The PDK used here is IHP SG13G2 with a modified .lib file: the timing, capacitance and power values were changed, while the .lef, .gds and wire RC files are unchanged. All results below are for the modified .lib, and differ from what the original PDK gives.

File: config.mk
export PLATFORM = ihp-sg13g2
export DESIGN_NAME = tage_spec_ghr
export DESIGN_NICKNAME = d
export VERILOG_FILES = /design/src/rtl/tage_pkg.sv /design/src/rtl/tage_hist_fold.sv /design/src/rtl/tage_spec_ghr.sv
export SDC_FILE = /design/constraint.sdc
export NUM_CORES = 1
export LEC_CHECK = 0
export ABC_AREA = 0
export BUFFER_PORTS_ARGS = -buffer_cell sg13g2_buf_2
export CORE_MARGIN = 22
export CORE_UTILIZATION = 61
export DETAILED_ROUTE_END_ITERATION = 7
export LIB_FILES = /design/modified/sg13g2_stdcell_typ_1p20V_25C.lib
export PLACE_DENSITY = 0.8
export SYNTH_ARGS = -nofsm -noshare
export SYNTH_HDL_FRONTEND = slang
export SYNTH_SLANG_ARGS = --single-unit
File: constraint.sdc
create_clock -name clk -period 2.5 [get_ports clk]
set_clock_uncertainty 0.2 [all_clocks]
set_input_delay 0.75 -clock clk [delete_from_list [all_inputs] [get_ports clk]]
set_output_delay 0.75 -clock clk [all_outputs]
set_load 0.005 [all_outputs]
File: src/rtl/tage_pkg.sv
// Shared definitions for the TAGE speculative global-history slice.
// Holds the default geometry of the history unit, the per-table history
// lengths used for folding, the checkpoint id type, and a helper that
// returns a legal history length for any table index.
package tage_pkg;

  localparam int TAGE_HIST_LEN   = 64;
  localparam int TAGE_NUM_TABLES = 4;
  localparam int TAGE_FOLD_W     = 10;
  localparam int TAGE_CKPT_DEPTH = 8;

  // Geometric history lengths, shortest table first.
  localparam int TAGE_HIST_LENS [TAGE_NUM_TABLES] = '{8, 20, 40, 64};

  typedef logic [$clog2(TAGE_CKPT_DEPTH)-1:0] ckpt_id_t;

  // History length for table idx, clamped to the available history.
  // Tables beyond the default list use the full history.
  function automatic int table_hist_len(input int idx, input int hist_len);
    int len;
    if (idx < TAGE_NUM_TABLES) len = TAGE_HIST_LENS[idx];
    else                       len = hist_len;
    if (len > hist_len) len = hist_len;
    if (len < 1)        len = 1;
    return len;
  endfunction

endpackage

File: src/rtl/tage_hist_fold.sv
// Folds the newest L bits of a global history into FOLD_W bits by XORing
// consecutive FOLD_W-bit chunks together; the last chunk is zero-padded.
// Ports:
//   hist  in  HIST_LEN  history, bit 0 newest
//   fold  out FOLD_W    folded history
module tage_hist_fold #(
  parameter int L        = 8,
  parameter int FOLD_W   = 10,
  parameter int HIST_LEN = 64
) (
  input  logic [HIST_LEN-1:0] hist,
  output logic [FOLD_W-1:0]   fold
);

  localparam int NCHUNK = (L + FOLD_W - 1) / FOLD_W;
  localparam int PAD_W  = NCHUNK * FOLD_W;

  logic [PAD_W-1:0] padded;

  generate
    if (PAD_W > L) begin : g_pad
      assign padded = {{(PAD_W - L){1'b0}}, hist[L-1:0]};
    end else begin : g_nopad
      assign padded = hist[L-1:0];
    end

    // History bits older than L do not participate in this table's fold.
    if (L < HIST_LEN) begin : g_hi
      logic unused_hi;
      assign unused_hi = ^hist[HIST_LEN-1:L];
    end
  endgenerate

  always_comb begin
    fold = '0;
    for (int k = 0; k < NCHUNK; k++) begin
      fold = fold ^ padded[k*FOLD_W +: FOLD_W];
    end
  end

endmodule

File: src/rtl/tage_spec_ghr.sv
// Speculative global-history unit for the TAGE predictor.
// Keeps a speculative history (shifted at prediction) and an architectural
// history (shifted at commit), a circular buffer of history checkpoints for
// misprediction repair, and one folded history per tagged table.
// Ports:
//   clk, rst (async, active low)
//   pred_valid/pred_taken         prediction issue; pred_ckpt_id = slot used
//   ckpt_full, ckpt_count         checkpoint occupancy
//   commit_valid/commit_taken     oldest branch retires
//   flush_valid/flush_id/flush_taken  repair from a checkpoint
//   recover_arch                  restore speculative from architectural history
//   spec_ghr, arch_ghr, fold_hist history outputs
module tage_spec_ghr
  import tage_pkg::*;
#(
  parameter int HIST_LEN   = TAGE_HIST_LEN,
  parameter int NUM_TABLES = TAGE_NUM_TABLES,
  parameter int FOLD_W     = TAGE_FOLD_W,
  parameter int CKPT_DEPTH = TAGE_CKPT_DEPTH
) (
  input  logic                           clk,
  input  logic                           rst,
  input  logic                           pred_valid,
  input  logic                           pred_taken,
  output logic [$clog2(CKPT_DEPTH)-1:0]  pred_ckpt_id,
  output logic                           ckpt_full,
  input  logic                           commit_valid,
  input  logic                           commit_taken,
  input  logic                           flush_valid,
  input  logic [$clog2(CKPT_DEPTH)-1:0]  flush_id,
  input  logic                           flush_taken,
  input  logic                           recover_arch,
  output logic [HIST_LEN-1:0]            spec_ghr,
  output logic [HIST_LEN-1:0]            arch_ghr,
  output logic [NUM_TABLES*FOLD_W-1:0]   fold_hist,
  output logic [$clog2(CKPT_DEPTH):0]    ckpt_count
);

  localparam int ID_W  = $clog2(CKPT_DEPTH);
  localparam int CNT_W = ID_W + 1;

  logic [HIST_LEN-1:0] spec_ghr_reg, spec_ghr_next;
  logic [HIST_LEN-1:0] arch_ghr_reg, arch_ghr_next;
  logic [ID_W-1:0]     head_reg, head_next;
  logic [ID_W-1:0]     tail_reg, tail_next;
  logic [CNT_W-1:0]    count_reg, count_next;

  logic [HIST_LEN-1:0] ckpt_mem [CKPT_DEPTH];

  logic                full;
  logic                commit_fire;
  logic                pred_fire;
  logic [ID_W-1:0]     head_commit;
  logic [ID_W-1:0]     flush_span;
  logic [HIST_LEN-1:0] flush_ckpt;

  assign full        = (count_reg == CNT_W'(CKPT_DEPTH));
  assign commit_fire = commit_valid && (count_reg != '0);
  assign head_commit = head_reg + ID_W'(commit_fire);
  // Live span after repair, modulo depth; computed at id width so it wraps.
  assign flush_span  = flush_id - head_commit + ID_W'(1);
  assign flush_ckpt  = ckpt_mem[flush_id];
  // A full buffer rejects the prediction even if a commit frees a slot now.
  assign pred_fire   = pred_valid && !full && !flush_valid && !recover_arch;

  always_comb begin
    arch_ghr_next = arch_ghr_reg;
    spec_ghr_next = spec_ghr_reg;
    head_next     = head_commit;
    tail_next     = tail_reg;
    count_next    = count_reg;

    if (commit_fire) begin
      arch_ghr_next = {arch_ghr_reg[HIST_LEN-2:0], commit_taken};
    end

    if (recover_arch) begin
      // Restore from committed history including this cycle's commit.
      spec_ghr_next = arch_ghr_next;
      head_next     = tail_reg;
      count_next    = '0;
    end else if (flush_valid) begin
      spec_ghr_next = {flush_ckpt[HIST_LEN-2:0], flush_taken};
      tail_next     = flush_id + ID_W'(1);
      count_next    = {1'b0, flush_span};
    end else begin
      if (pred_fire) begin
        spec_ghr_next = {spec_ghr_reg[HIST_LEN-2:0], pred_taken};
        tail_next     = tail_reg + ID_W'(1);
      end
      count_next = count_reg + CNT_W'(pred_fire) - CNT_W'(commit_fire);
    end
  end

  always_ff @(posedge clk or negedge rst) begin
    if (!rst) begin
      spec_ghr_reg <= '0;
      arch_ghr_reg <= '0;
      head_reg     <= '0;
      tail_reg     <= '0;
      count_reg    <= '0;
    end else begin
      spec_ghr_reg <= spec_ghr_next;
      arch_ghr_reg <= arch_ghr_next;
      head_reg     <= head_next;
      tail_reg     <= tail_next;
      count_reg    <= count_next;
    end
  end

  // Checkpoint storage holds the pre-shift speculative history; no reset.
  always_ff @(posedge clk) begin
    if (pred_fire) begin
      ckpt_mem[tail_reg] <= spec_ghr_reg;
    end
  end

  assign spec_ghr     = spec_ghr_reg;
  assign arch_ghr     = arch_ghr_reg;
  assign pred_ckpt_id = tail_reg;
  assign ckpt_full    = full;
  assign ckpt_count   = count_reg;

  generate
    for (genvar gi = 0; gi < NUM_TABLES; gi++) begin : g_fold
      tage_hist_fold #(
        .L        (table_hist_len(gi, HIST_LEN)),
        .FOLD_W   (FOLD_W),
        .HIST_LEN (HIST_LEN)
      ) u_fold (
        .hist (spec_ghr_reg),
        .fold (fold_hist[gi*FOLD_W +: FOLD_W])
      );
    end
  endgenerate

endmodule

File: ihp-sg13g2_excerpts/config.mk
# Excerpt of ihp-sg13g2/config.mk
# The design's config.mk overrides what is set with ?=.
export DONT_USE_CELLS += \
sg13g2_lgcp_1 \
sg13g2_sighold \
sg13g2_slgcp_1 \
sg13g2_dfrbp_2
export MIN_ROUTING_LAYER    ?= Metal2
export MAX_ROUTING_LAYER    ?= Metal5
File: ihp-sg13g2_excerpts/tech.lef
# Excerpt of ihp-sg13g2/lef/sg13g2_tech.lef
LAYER Metal2
  TYPE ROUTING ;
  DIRECTION VERTICAL ;
  PITCH 0.48 ;
  WIDTH 0.20 ;
END Metal2
LAYER Metal3
  TYPE ROUTING ;
  DIRECTION HORIZONTAL ;
  PITCH 0.42 ;
  WIDTH 0.20 ;
END Metal3
LAYER Metal4
  TYPE ROUTING ;
  DIRECTION VERTICAL ;
  PITCH 0.48 ;
  WIDTH 0.20 ;
END Metal4
LAYER Metal5
  TYPE ROUTING ;
  DIRECTION HORIZONTAL ;
  PITCH 0.42 ;
  WIDTH 0.20 ;
END Metal5
# Excerpt of ihp-sg13g2/lef/sg13g2_stdcell.lef
SITE CoreSite
  CLASS CORE ;
  SIZE 0.48 BY 3.78 ;
END CoreSite
File: ihp-sg13g2_excerpts/setRC.tcl
# Excerpt of ihp-sg13g2/setRC.tcl
# Resistance in kohm and capacitance in pF, per um of wire. Final timing uses extracted values instead.
set_layer_rc -layer Metal2 -resistance 2.53519E-03 -capacitance 1.69121E-04
set_layer_rc -layer Metal3 -resistance 1.54329E-03 -capacitance 1.82832E-04
set_layer_rc -layer Metal4 -resistance 6.31424E-04 -capacitance 1.66454E-04
set_layer_rc -layer Metal5 -resistance 6.84051E-04 -capacitance 8.57431E-05
set_wire_rc -signal -resistance 2.07259E-03 -capacitance 1.73072E-04
set_wire_rc -clock -resistance 2.48603E-03 -capacitance 1.44812E-04
File: ihp-sg13g2_excerpts/modified/cells.lib
/* modified .lib: these are not the original PDK's values */
/* Excerpt of the modified library that the flow read. Cells: for some kinds of gate, the type with
   the most instances after synthesis of run 1. Some cells of the worst setup path after synthesis
   of run 1 are included. Delay tables are given for some arcs of that path, cut to the rows and
   columns near its slews and loads. Of an arc's conditions, only those that set its delay on the
   path are kept. The other tables are samples, cut to their first index points. Everything else is
   left out. */
/* /design/modified/sg13g2_stdcell_typ_1p20V_25C.lib (modified) */
library (sg13g2_stdcell_typ_1p20V_25C) {
  delay_model : table_lookup;
  capacitive_load_unit (1,pf);
  leakage_power_unit : "1pW";
  time_unit : "1ns";
  voltage_unit : "1V";
  input_threshold_pct_fall : 50;
  input_threshold_pct_rise : 50;
  nom_voltage : 1.2;
  output_threshold_pct_fall : 50;
  output_threshold_pct_rise : 50;
  slew_lower_threshold_pct_fall : 20;
  slew_lower_threshold_pct_rise : 20;
  slew_upper_threshold_pct_fall : 80;
  slew_upper_threshold_pct_rise : 80;
  power_lut_template (POWER_7x7ds1) {
    variable_1 : input_transition_time;
    variable_2 : total_output_net_capacitance;
  }
  lu_table_template (TIMING_DELAY_7x7ds1) {
    variable_1 : input_net_transition;
    variable_2 : total_output_net_capacitance;
  }
  power_lut_template (passive_POWER_7x1ds1) {
    variable_1 : input_transition_time;
  }
  cell (sg13g2_a21oi_1) {
    area : 9.072;
    cell_leakage_power : 97.3055;
    pin (Y) {
      direction : "output";
      function : "!((A1*A2)+B1)";
      max_capacitance : 0.3;
      timing () {
        related_pin : "A1";
        timing_sense : negative_unate;
        timing_type : combinational;
        cell_rise (TIMING_DELAY_7x7ds1) {
          index_1 ("0.0186, 0.0966, 0.174");
          index_2 ("0.001, 0.0234");
          values ( \
            "0.0304916, 0.116157", \
            "0.0472211, 0.137255", \
            "0.0563788, 0.154994" \
          );
        }
      }
      internal_power () {
        related_pin : "B1";
        rise_power (POWER_7x7ds1) {
          index_1 ("0.0186, 0.0966, 0.174");
          index_2 ("0.001, 0.0234, 0.039");
          values ( \
            "0.00319693, 0.00383479, 0.00377594", \
            "0.00311219, 0.00348001, 0.00354848", \
            "0.00333172, 0.00337089, 0.00345571" \
          );
        }
      }
    }
    pin (A1) {
      direction : "input";
      capacitance : 0.00247141;
      rise_capacitance : 0.00244845;
      fall_capacitance : 0.00249437;
    }
    pin (A2) {
      direction : "input";
      capacitance : 0.00250058;
      rise_capacitance : 0.00253857;
      fall_capacitance : 0.00246259;
    }
    pin (B1) {
      direction : "input";
      capacitance : 0.0023602;
      rise_capacitance : 0.00241802;
      fall_capacitance : 0.00230239;
    }
  }
  cell (sg13g2_and2_1) {
    area : 9.072;
    cell_leakage_power : 123.849;
    pin (X) {
      direction : "output";
      function : "(A*B)";
      max_capacitance : 0.3;
      timing () {
        related_pin : "A";
        timing_sense : positive_unate;
        timing_type : combinational;
        cell_rise (TIMING_DELAY_7x7ds1) {
          index_1 ("0.0186, 0.0966");
          index_2 ("0.001, 0.0234, 0.039");
          values ( \
            "0.0543639, 0.110767, 0.146604", \
            "0.0807595, 0.137961, 0.173735" \
          );
        }
      }
    }
    pin (A) {
      direction : "input";
      capacitance : 0.00279682;
      rise_capacitance : 0.00279881;
      fall_capacitance : 0.00279481;
    }
    pin (B) {
      direction : "input";
      capacitance : 0.00278973;
      rise_capacitance : 0.00284845;
      fall_capacitance : 0.00273101;
    }
  }
  cell (sg13g2_buf_1) {
    area : 7.2576;
    cell_leakage_power : 78.3251;
    pin (X) {
      direction : "output";
      function : "A";
      max_capacitance : 0.3;
    }
    pin (A) {
      direction : "input";
      capacitance : 0.00258026;
      rise_capacitance : 0.00261371;
      fall_capacitance : 0.00254682;
    }
  }
  cell (sg13g2_buf_4) {
    area : 14.5152;
    pin (X) {
      direction : "output";
      function : "A";
      max_capacitance : 1.2;
      timing () {
        related_pin : "A";
        timing_sense : positive_unate;
        timing_type : combinational;
        cell_fall (TIMING_DELAY_7x7ds1) {
          index_1 ("0.0966, 0.174");
          index_2 ("0.001, 0.0936");
          values ( \
            "0.0668962, 0.110587", \
            "0.0834317, 0.12852" \
          );
        }
      }
    }
    pin (A) {
      direction : "input";
      capacitance : 0.00422045;
      rise_capacitance : 0.00439949;
      fall_capacitance : 0.00404143;
    }
  }
  cell (sg13g2_dfrbpq_1) {
    area : 48.9888;
    cell_leakage_power : 530.937;
    pin (Q) {
      direction : "output";
      function : "IQ";
      max_capacitance : 0.3;
      timing () {
        related_pin : "CLK";
        timing_sense : non_unate;
        timing_type : rising_edge;
        cell_rise (TIMING_DELAY_7x7ds1) {
          index_1 ("0.0186, 0.0966, 0.174");
          index_2 ("0.001, 0.0234");
          values ( \
            "0.15006, 0.212694", \
            "0.186128, 0.249314", \
            "0.21077, 0.27384" \
          );
        }
      }
    }
    pin (CLK) {
      direction : "input";
      capacitance : 0.00304665;
      rise_capacitance : 0.00326629;
      fall_capacitance : 0.0027904;
      internal_power () {
        rise_power (passive_POWER_7x1ds1) {
          index_1 ("0.0186, 0.0966, 0.174");
          values ( \
            "0.0111573, 0.0107671, 0.0107938" \
          );
        }
      }
    }
    pin (D) {
      direction : "input";
      capacitance : 0.00156158;
      rise_capacitance : 0.00155048;
      fall_capacitance : 0.00157269;
    }
    pin (RESET_B) {
      direction : "input";
      capacitance : 0.00559533;
      rise_capacitance : 0.00560625;
      fall_capacitance : 0.00558622;
    }
    ff (IQ,IQN) {
      clear : "RESET_B'";
      clocked_on : "CLK";
      next_state : "D";
    }
  }
  cell (sg13g2_inv_1) {
    area : 5.4432;
    cell_leakage_power : 42.8422;
    pin (Y) {
      direction : "output";
      function : "!(A)";
      max_capacitance : 0.3;
      timing () {
        related_pin : "A";
        timing_sense : negative_unate;
        timing_type : combinational;
        cell_rise (TIMING_DELAY_7x7ds1) {
          index_1 ("0.0186, 0.0966, 0.174");
          index_2 ("0.001, 0.0234, 0.039");
          values ( \
            "0.0135727, 0.056032, 0.0845704", \
            "0.02629, 0.0840701, 0.113746", \
            "0.0326431, 0.10628, 0.139416" \
          );
        }
      }
    }
    pin (A) {
      direction : "input";
      capacitance : 0.00220794;
      rise_capacitance : 0.00224778;
      fall_capacitance : 0.0021681;
    }
  }
  cell (sg13g2_mux2_1) {
    area : 18.144;
    cell_leakage_power : 211.852;
    pin (X) {
      direction : "output";
      function : "(!S*A0)+(S*A1)";
      max_capacitance : 0.3;
      timing () {
        related_pin : "S";
        timing_sense : negative_unate;
        timing_type : combinational;
        when : "(A0 * !A1)";
        cell_rise (TIMING_DELAY_7x7ds1) {
          index_1 ("0.0186, 0.0966");
          index_2 ("0.001, 0.0234");
          values ( \
            "0.128274, 0.205132", \
            "0.165238, 0.242212" \
          );
        }
      }
      internal_power () {
        related_pin : "S";
        rise_power (POWER_7x7ds1) {
          index_1 ("0.0186, 0.0966");
          index_2 ("0.001, 0.0234, 0.039");
          values ( \
            "0.0103475, 0.0107814, 0.0108128", \
            "0.0102434, 0.0106553, 0.0107218" \
          );
        }
      }
    }
    pin (A0) {
      direction : "input";
      capacitance : 0.00314202;
      rise_capacitance : 0.00319;
      fall_capacitance : 0.00309403;
    }
    pin (A1) {
      direction : "input";
      capacitance : 0.00325961;
      rise_capacitance : 0.0033074;
      fall_capacitance : 0.00321182;
    }
    pin (S) {
      direction : "input";
      capacitance : 0.00570685;
      rise_capacitance : 0.00575915;
      fall_capacitance : 0.00565455;
    }
  }
  cell (sg13g2_nand2_1) {
    area : 7.2576;
    cell_leakage_power : 52.8096;
    pin (Y) {
      direction : "output";
      function : "!(A*B)";
      max_capacitance : 0.3;
    }
    pin (A) {
      direction : "input";
      capacitance : 0.00242418;
      rise_capacitance : 0.00245922;
      fall_capacitance : 0.00238914;
    }
    pin (B) {
      direction : "input";
      capacitance : 0.00250162;
      rise_capacitance : 0.00260067;
      fall_capacitance : 0.00240257;
    }
  }
  cell (sg13g2_nand4_1) {
    area : 10.8864;
    pin (Y) {
      direction : "output";
      function : "!(A*B*C*D)";
      max_capacitance : 0.3;
      timing () {
        related_pin : "D";
        timing_sense : negative_unate;
        timing_type : combinational;
        cell_fall (TIMING_DELAY_7x7ds1) {
          index_1 ("0.0186, 0.0966");
          index_2 ("0.001, 0.0234");
          values ( \
            "0.0937406, 0.294806", \
            "0.122937, 0.327683" \
          );
        }
      }
    }
    pin (A) {
      direction : "input";
      capacitance : 0.00241167;
      rise_capacitance : 0.00243807;
      fall_capacitance : 0.00238525;
    }
    pin (B) {
      direction : "input";
      capacitance : 0.00252869;
      rise_capacitance : 0.00260986;
      fall_capacitance : 0.0024475;
    }
    pin (C) {
      direction : "input";
      capacitance : 0.00254442;
      rise_capacitance : 0.00263627;
      fall_capacitance : 0.00245256;
    }
    pin (D) {
      direction : "input";
      capacitance : 0.00251945;
      rise_capacitance : 0.00262187;
      fall_capacitance : 0.00241703;
    }
  }
  cell (sg13g2_nor2_1) {
    area : 7.2576;
    cell_leakage_power : 67.168;
    pin (Y) {
      direction : "output";
      function : "!(A+B)";
      max_capacitance : 0.3;
    }
    pin (A) {
      direction : "input";
      capacitance : 0.00279743;
      rise_capacitance : 0.00277121;
      fall_capacitance : 0.00282365;
    }
    pin (B) {
      direction : "input";
      capacitance : 0.00268554;
      rise_capacitance : 0.00275335;
      fall_capacitance : 0.00261771;
    }
  }
  cell (sg13g2_nor2_2) {
    area : 10.8864;
    pin (Y) {
      direction : "output";
      function : "!(A+B)";
      max_capacitance : 0.3;
      timing () {
        related_pin : "A";
        timing_sense : negative_unate;
        timing_type : combinational;
        cell_rise (TIMING_DELAY_7x7ds1) {
          index_1 ("0.0186, 0.0966, 0.174");
          index_2 ("0.001, 0.0234");
          values ( \
            "0.0236368, 0.0637218", \
            "0.0376369, 0.0821388", \
            "0.0447542, 0.096438" \
          );
        }
      }
    }
    pin (A) {
      direction : "input";
      capacitance : 0.00533905;
      rise_capacitance : 0.00529699;
      fall_capacitance : 0.00538112;
    }
    pin (B) {
      direction : "input";
      capacitance : 0.00515597;
      rise_capacitance : 0.00529103;
      fall_capacitance : 0.00502091;
    }
  }
  cell (sg13g2_o21ai_1) {
    area : 9.072;
    cell_leakage_power : 119.042;
    pin (Y) {
      direction : "output";
      function : "!((A1+A2)*B1)";
      max_capacitance : 0.3;
      timing () {
        related_pin : "A1";
        timing_sense : negative_unate;
        timing_type : combinational;
        cell_rise (TIMING_DELAY_7x7ds1) {
          index_1 ("0.0186, 0.0966, 0.174");
          index_2 ("0.001, 0.0234");
          values ( \
            "0.0501311, 0.16772", \
            "0.0715112, 0.192024", \
            "0.085413, 0.212824" \
          );
        }
      }
    }
    pin (A1) {
      direction : "input";
      capacitance : 0.00273096;
      rise_capacitance : 0.00280599;
      fall_capacitance : 0.00265593;
    }
    pin (A2) {
      direction : "input";
      capacitance : 0.00270589;
      rise_capacitance : 0.00285731;
      fall_capacitance : 0.00255446;
    }
    pin (B1) {
      direction : "input";
      capacitance : 0.0025998;
      rise_capacitance : 0.00267269;
      fall_capacitance : 0.00252691;
    }
  }
  cell (sg13g2_or2_1) {
    area : 9.072;
    pin (X) {
      direction : "output";
      function : "(A+B)";
      max_capacitance : 0.3;
      timing () {
        related_pin : "B";
        timing_sense : positive_unate;
        timing_type : combinational;
        cell_fall (TIMING_DELAY_7x7ds1) {
          index_1 ("0.0186, 0.0966");
          index_2 ("0.001, 0.0234");
          values ( \
            "0.0679529, 0.119128", \
            "0.0932018, 0.145061" \
          );
        }
      }
    }
    pin (A) {
      direction : "input";
      capacitance : 0.00190094;
      rise_capacitance : 0.00189366;
      fall_capacitance : 0.00190821;
    }
    pin (B) {
      direction : "input";
      capacitance : 0.00176878;
      rise_capacitance : 0.0018087;
      fall_capacitance : 0.00172886;
    }
  }
  cell (sg13g2_or3_1) {
    area : 12.7008;
    cell_leakage_power : 89.0038;
    pin (X) {
      direction : "output";
      function : "(A+B+C)";
      max_capacitance : 0.3;
    }
    pin (A) {
      direction : "input";
      capacitance : 0.00199756;
      rise_capacitance : 0.0020057;
      fall_capacitance : 0.00198942;
    }
    pin (B) {
      direction : "input";
      capacitance : 0.00194628;
      rise_capacitance : 0.00197457;
      fall_capacitance : 0.00191798;
    }
    pin (C) {
      direction : "input";
      capacitance : 0.00185037;
      rise_capacitance : 0.00192453;
      fall_capacitance : 0.00177622;
    }
  }
  cell (sg13g2_tiehi) {
    area : 7.2576;
    cell_leakage_power : 58.6468;
    pin (L_HI) {
      direction : "output";
      function : "1";
    }
  }
  cell (sg13g2_xnor2_1) {
    area : 14.5152;
    cell_leakage_power : 235.668;
    pin (Y) {
      direction : "output";
      function : "!(A^B)";
      max_capacitance : 0.3;
      timing () {
        related_pin : "A";
        timing_sense : non_unate;
        timing_type : combinational;
        cell_rise (TIMING_DELAY_7x7ds1) {
          index_1 ("0.0186, 0.0966, 0.174");
          index_2 ("0.001, 0.0234, 0.039");
          values ( \
            "0.0543961, 0.186415, 0.276347", \
            "0.0819378, 0.218583, 0.308879", \
            "0.0990472, 0.246367, 0.337443" \
          );
        }
      }
    }
    pin (A) {
      direction : "input";
      capacitance : 0.00500339;
      rise_capacitance : 0.00503293;
      fall_capacitance : 0.00497385;
    }
    pin (B) {
      direction : "input";
      capacitance : 0.0045286;
      rise_capacitance : 0.00454755;
      fall_capacitance : 0.00450964;
    }
  }
}
# results with the modified .lib
Use of the excerpt's cells after synthesis of run 1
- cells by type (cell type ; number ; area (um^2)):
    dfrbpq_1 ; 642 ; 31450.8
    mux2_1 ; 572 ; 10378.4
    a21oi_1 ; 134 ; 1215.6
    buf_1 ; 133 ; 965.3
    nor2_1 ; 74 ; 537.1
    and2_1 ; 68 ; 616.9
    buf_4 ; 47 ; 682.2
    xnor2_1 ; 45 ; 653.2
    nand2_1 ; 14 ; 101.6
    o21ai_1 ; 11 ; 99.8
    inv_1 ; 6 ; 32.7
    nand4_1 ; 2 ; 21.8
    or3_1 ; 1 ; 12.7
    nor2_2 ; 1 ; 10.9
    or2_1 ; 1 ; 9.1
    tiehi ; 1 ; 7.3
    types not in the excerpt (18) ; 369 ; 7780.0
    all cells ; 2121 ; 54575.1

Cell delays on the worst setup path before layout of run 1
No wires, ideal clock.
- path kind: input -> register
- arrival at the input port: 0.7500 ns
- arc by arc (cell type ; timing arc ; edge in and out ; slew at the input (ns) ; load (pF) ; arc delay (ns) ; arrival at the output (ns)):
    buf_2 ; A->X ; fall->fall ; 0.0000 ; 0.0192 ; 0.0514 ; 0.8014
    or2_1 ; B->X ; fall->fall ; 0.0279 ; 0.0029 ; 0.0754 ; 0.8768
    buf_2 ; A->X ; fall->fall ; 0.0221 ; 0.0101 ; 0.0502 ; 0.9270
    nor2_2 ; A->Y ; fall->rise ; 0.0194 ; 0.0130 ; 0.0454 ; 0.9723
    nand4_1 ; D->Y ; rise->fall ; 0.0425 ; 0.0040 ; 0.1302 ; 1.1025
    buf_4 ; A->X ; fall->fall ; 0.1016 ; 0.0746 ; 0.1028 ; 1.2052
    buf_8 ; A->X ; fall->fall ; 0.0476 ; 0.0566 ; 0.0647 ; 1.2699
    mux2_1 ; S->X ; fall->rise ; 0.0250 ; 0.0016 ; 0.1332 ; 1.4031
- arrival time: 1.4031 ns
- required time: 2.1858 ns
- setup slack: 0.7826 ns

# results with the modified .lib
==> impl_results.md, run 1 <==
* Hold Fails Final Rpt at 0
* Prevailing post-synth register cell: dfrbpq_1
* Post-DP HPWL at about 83000 um
* DR vias at 19318
* Leak pwr at around 1900 nW
* GPL Wtd Cong at about 0.54
* Kind of critical path: flip-flop to primary output
* Post-CTS Hold Buffers at 0
* ANT nets after route at 0
* GRT overflow at 0
* First-pass GRT wire length at about 160000 um
* Status: complete, but fails checks
* Input/output buffers at 185
* Register bit total from synthesis at 642
* Initial antenna violation count at 0
* Post-synthesis cell area at around 0.055 mm^2
* Final Setup Violations at 0
* Final Routed Wirelength at about 110000 um
* Clock Path Buffers at 3
* Peak VDD IR at approximately 0.011 V
* Share of cells above drive strength 1 at 11.7%
* CTS buffer count at between 90 and 100
* Worst Path Max Fanout at 5
* Drt via density at approximately 6.4
* Synth top area share at between 50 and 60%
* Dpl cells at 2901
* Power Density at 535 mW/mm^2
* P_int at roughly 28 mW
* Tcrit/Tclk final at roughly 93%
* CTS tree: done
* Placed inst area at about 0.06 mm^2
* Yosys warns at 1
* Post-CTS sizing at 0
* Final Slew Violations at 0
* Final hold slack at roughly 0.090 ns
* Avg Inst Size Synth at around 26 um^2
* Commonest cells after routing, fill and taps aside: dfrbpq_1, mux2_1, tiehi, buf_1, buf_2
* First-pass iteration count of the detailed router at 5
* Tot Pwr at 34.9 mW
* Total negative slack at 0 ns
* Die height at 343 um
* Min cycle time layout at approximately 2.3 ns
* Mux share of post-synthesis cell area at roughly 28%
* Switching share of power at 19.6%
* Simple-Gate Fraction of Synth Area at 4.12%
* Die area at ~0.12 mm^2
* Drt drc at 0
* Most common cell after layout, fill and taps aside: dfrbpq_1
* Relative max-transition margin at between 80 and 90%
* Max FFs per register at roughly 500
* XOR/XNOR share of the synthesized area at between 1.5 and 2%
* Largest net degree at the start of global routing at 17
* Initial DRC Count at around 1300
* Seq pwr share at ~55%
* Gate power share at between 10% and 20%
* Wirelength per Cell at ~36 um
* Count of non-filler cells in the finished layout at 3021
* Clk root buf: buf_16
* Cell area after layout at 0.0653 mm^2
* Final nets at between 3000 and 4000
* Req. time, crit path at 1.55 ns
* Area added between synthesis and finish at 19.6%
* Die width at about 340 um
* Compound-Gate Fraction of Synth Area at 4.26%
* CP Capture Type: primary output
* Largest family of logic cells by synthesized area: multiplexers
* Number of global-route vias before repair at between 20000 and 25000
* CTS H-tree lvls at 4
* Antenna Cells at 0
* Clock network fraction of design power at 29.4%
* Syn Inst Count at approximately 2100
* Post-synth top area cell: dfrbpq_1
* Sequential share of the synthesized area at between 50% and 60%
* WP data arrival at 1.38 ns
* Hold Crit Class: flip-flop to flip-flop
* Slew @ Worst Pin at 0.450 ns
* Cell variety after synth at 34
* Tap Count at 0
* Failing checks: max-fanout violations
* Sink Count at ~640
* Critical path startpoint category: flip-flop
* Cell Rows at 78
* Initial core utilization at between 60 and 70%
* GR Util All Layers at 12.1%
* Core area at 0.0880 mm^2
* Highest clock rate at 428 MHz
* Synth area leaders: dfrbpq_1, mux2_1, mux4_1
* Total of max-cap violations at 0
* Later-pin clock latency in the skew report at ~0.24 ns
* Number of I/O pins at between 150 and 200
* Worst-path clk slew at 0.02 ns
* RSZ-0062 raised after global routing: no
* Max-fanout violation count at 1
* Net switching power figure at just under 7 mW
## cell families after synthesis
family / Yosys count
multiplexers: 698
flip-flops: 642
AND/OR/NAND/NOR: 260
buffers and inverters: 240
AO/OA/AOI/OAI: 216
XOR/XNOR: 63
other: 2
## worst paths after layout
| kind | slack (ns) | startpoint | cells after the start | to |
|---|---|---|---|---|
| setup / recovery | 0.17 | spec_ghr[18] | 4 | fold_hist[38] |
| hold / removal | 0.09 | pred_ckpt_id[1] | 2 | pred_ckpt_id[1] |
| setup reg to reg | 0.89 | ckpt_count[0] | 7 | ckpt_mem[6][21] |
| hold reg to reg | 0.09 | pred_ckpt_id[1] | 2 | pred_ckpt_id[1] |
| max in group asynchronous | 1.05 | rst | 4 | arch_ghr[13] |
| min in group asynchronous | 0.59 | rst | 1 | spec_ghr[45] |
## cells in the mapped netlist (all sizes together), types with 15 or more instances
master and n:
nor2b 69, xnor2 45, a21oi 134, mux4 126, dfrbpq 642, nor2 75
mux2 572, a221oi 64, xor2 18, buf 234, and2 68, nand2 15
## power groups by stage
stage	combinational, mW	sequential, mW	clock [mW]
global placement	5.25	19.1	0
CTS	5.45	19.1	10.3
finish	5.49	19.1	10.3
global route	5.85	19.3	10.6
floorplan	3.93	18.7	0
detailed placement	5.37	19.2	0
## worst max-delay path, stage by stage (launching register included)
cell and delay (ns):
dfrbpq_1 0.26, xor2_1 0.29, xnor2_1 0.34, xnor2_1 0.17, buf_2 0.08
## final cells by class
class                           count  area, um^2
Sequential cell                   642       31500
Inverter                            6        32.7
Multi-Input combinational cell   1237       20700
Tie cell                          506        3670
Clock buffer                      114        5170
Fill cell                        3267       22800
Timing Repair Buffer              516        4270
## per-stage QoR
step / setup slack (ns) / util [%]
3_3_place_gp: 0.300 / 68.2
4_1_cts: 0.0215 / 74.1
3_5_place_dp: 0.294 / 68.2
5_1_grt: 0.00834 / 74.1
6_report: 0.166 / 74.1
2_1_floorplan: 0.783 / -
## routing by layer
layer	vias up	global-route usage, %	routed length (um)
Metal1	9626	-	-
Metal2	9172	30.8	58800
Metal5	-	0.113	462
Metal4	22	0.347	3730
Metal3	498	18.4	46900
## repair_timing
action,in CTS,in global routing
setup buffers,1,5
endpoints found under the setup margin,1,3
pin swaps,1,3
Power figures use the tool's default switching activity.
==> run 2: changes to the inputs <==
- clock period: 2.5 -> 2.9 ns (I/O delays scaled with it)
# results with the modified .lib
==> impl_results.md, run 2 (same netlist as run 1, synthesis figures left out) <==
* Core area at ~0.09 mm^2
* Min cycle time layout at 2.60 ns
* Initial antenna violation count at 0
* Slew @ Worst Pin at between 0.3 and 0.4 ns
* Metal2 WL at approximately 57000 um
* RSZ-0062 raised after global routing: no
* Hold Path Origin: ckpt_mem[2][5]
* First-pass GRT wire length at 163000 um
* Max FFs per register at around 500
* Crit-path cells: xor2_1, xnor2_1, xnor2_1, buf_2
* Clock Path Buffers at 3
* Drt drc at 0
* GRT overflow at 0
* Placed inst area at between 0.05 and 0.06 mm^2
* Hold path cells at 1
* Post-CTS setup buffer count at 0
* Most common cell after layout, fill and taps aside: dfrbpq_1
* Die area at approximately 0.12 mm^2
* Highest clock rate at 385 MHz
* Number of global-route vias before repair at 20696
* Cell Rows at 78
* Slowest stage delay, CP at about 0.38 ns
* Worst-path clk slew at approximately 0.02 ns
* DR vias at between 15000 and 20000
* Flop2flop setup slack at around 1.2 ns
* Commonest cells after routing, fill and taps aside: dfrbpq_1, mux2_1, tiehi, buf_1, buf_2
* Number of I/O pins at between 150 and 200
* Count of non-filler cells in the finished layout at 3004
* Post-CTS sizing at 0
* Tcrit/Tclk final at around 89%
* Worst reg2reg path endpoint: ckpt_mem[5][33]
* Dpl cells at around 2900
* Initial core utilization at between 60% and 70%
* Wirelength per Cell at about 37 um
* Final Slew Violations at 0
* CTS H-tree lvls at 4
* Die width at around 340 um
* Tap Count at 0
* Share of cells above drive strength 1 at 11.2%
* Total negative slack at 0 ns
* Power Density at roughly 460 mW/mm^2
* Leak pwr at 1870 nW
* Metal3 wire length at between 40000 and 50000 um
* Hold Fails Final Rpt at 0
* Initial DRC Count at roughly 1100
* Worst Path Max Fanout at 6
* GR Util All Layers at about an eighth
* Util after Layout at 73.9%
* Crit path top cell by count: xnor2_1
* Crit-path slowest cell: xor2_1
* Peak VDD IR at 0.00863 V
* Sink Count at between 600 and 700
* Largest net degree at the start of global routing at 17
* Relative max-transition margin at a little over four fifths
* Failing checks: max-fanout violations
* Cell area after layout at 0.0650 mm^2
* Kind of critical path: flip-flop to primary output
* Endpoint of the worst hold path: ckpt_mem[2][5]
* Status: complete, but fails checks
* Metal4 Wirelength at approximately 4200 um
* Hold Crit Class: flip-flop to flip-flop
* Critical path startpoint category: flip-flop
* Antenna Cells at 0
* Critical R2R Launch: ckpt_count[0]
* Area added between synthesis and finish at 19.2%
* Worst reg2reg path depth at 7
* Max-fanout violation count at 1
* Final nets at about 3000
* Post-DP HPWL at 82800 um
* Drt via density at ~6.4
* ANT nets after route at 0
* Final Setup Violations at 0
* WP data arrival at ~1.5 ns
* First-pass iteration count of the detailed router at 5
* Die height at between 300 and 400 um
* Total of max-cap violations at 0
* Final Routed Wirelength at 110000 um
* Input/output buffers at around 190
* Req. time, crit path at between 1.5 and 2 ns
* Later-pin clock latency in the skew report at about 0.23 ns
* Post-CTS Hold Buffers at 0
* CTS buffer count at 98
* CP Capture Type: primary output
* GPL Wtd Cong at about 0.53
* CTS tree: done
* Clk root buf: buf_16
-- run 2: per-stage QoR --
stage	setup slack, ns	power, mW	hold WS [ns]
2_1_floorplan	1.06	19.5	0.0718
3_3_place_gp	0.555	21.0	0.108
3_5_place_dp	0.527	21.2	0.113
4_1_cts	0.264	30.0	0.120
5_1_grt	0.199	30.8	0.126
6_report	0.305	30.0	0.118
-- run 2: area by class of cell --
type                       instances  area [um^2]
inverter                           6         32.7
sequential                       642        31500
timing repair buffer             499         4050
clock buffer                     114         5170
fill                            3348        23000
tie                              506         3670
multi-input combinational       1237        20700
-- run 2: layer usage --
layer	GRT usage [%]	part of all wire (%)	vias up
Metal5	0	0.12	-
Metal4	0.911	3.8	8
Metal3	19.0	44	442
Metal2	29.5	52	9153
Metal1	-	-	9584
-- run 2: worst max-delay path by stage --
stage / startpoint / end / slack (ns) / cells after the start
after floorplan: flush_valid / ckpt_mem[6][10] / 1.06 / 8
after global placement: spec_ghr[3] / fold_hist[33] / 0.55 / 4
after detailed placement: spec_ghr[3] / fold_hist[33] / 0.53 / 4
after CTS: spec_ghr[3] / fold_hist[33] / 0.26 / 4
after global routing: spec_ghr[11] / fold_hist[31] / 0.20 / 4
final: spec_ghr[3] / fold_hist[33] / 0.30 / 4
-- run 2: where the power goes --
| group | internal [mW] | switching (mW) |
|---|---|---|
| clock | 5.89 | 2.96 |
| combinational | 2.82 | 1.85 |
| sequential | 15.4 | 1.08 |
-- run 2: critical path, delay by kind of cell, from the launching register on --
| kind | cells | cell delay (ns) |
|---|---|---|
| buffers and inverters | 1 | 0.09 |
| DFF | 1 | 0.27 |
| xor gates and xnor gates | 3 | 0.93 |
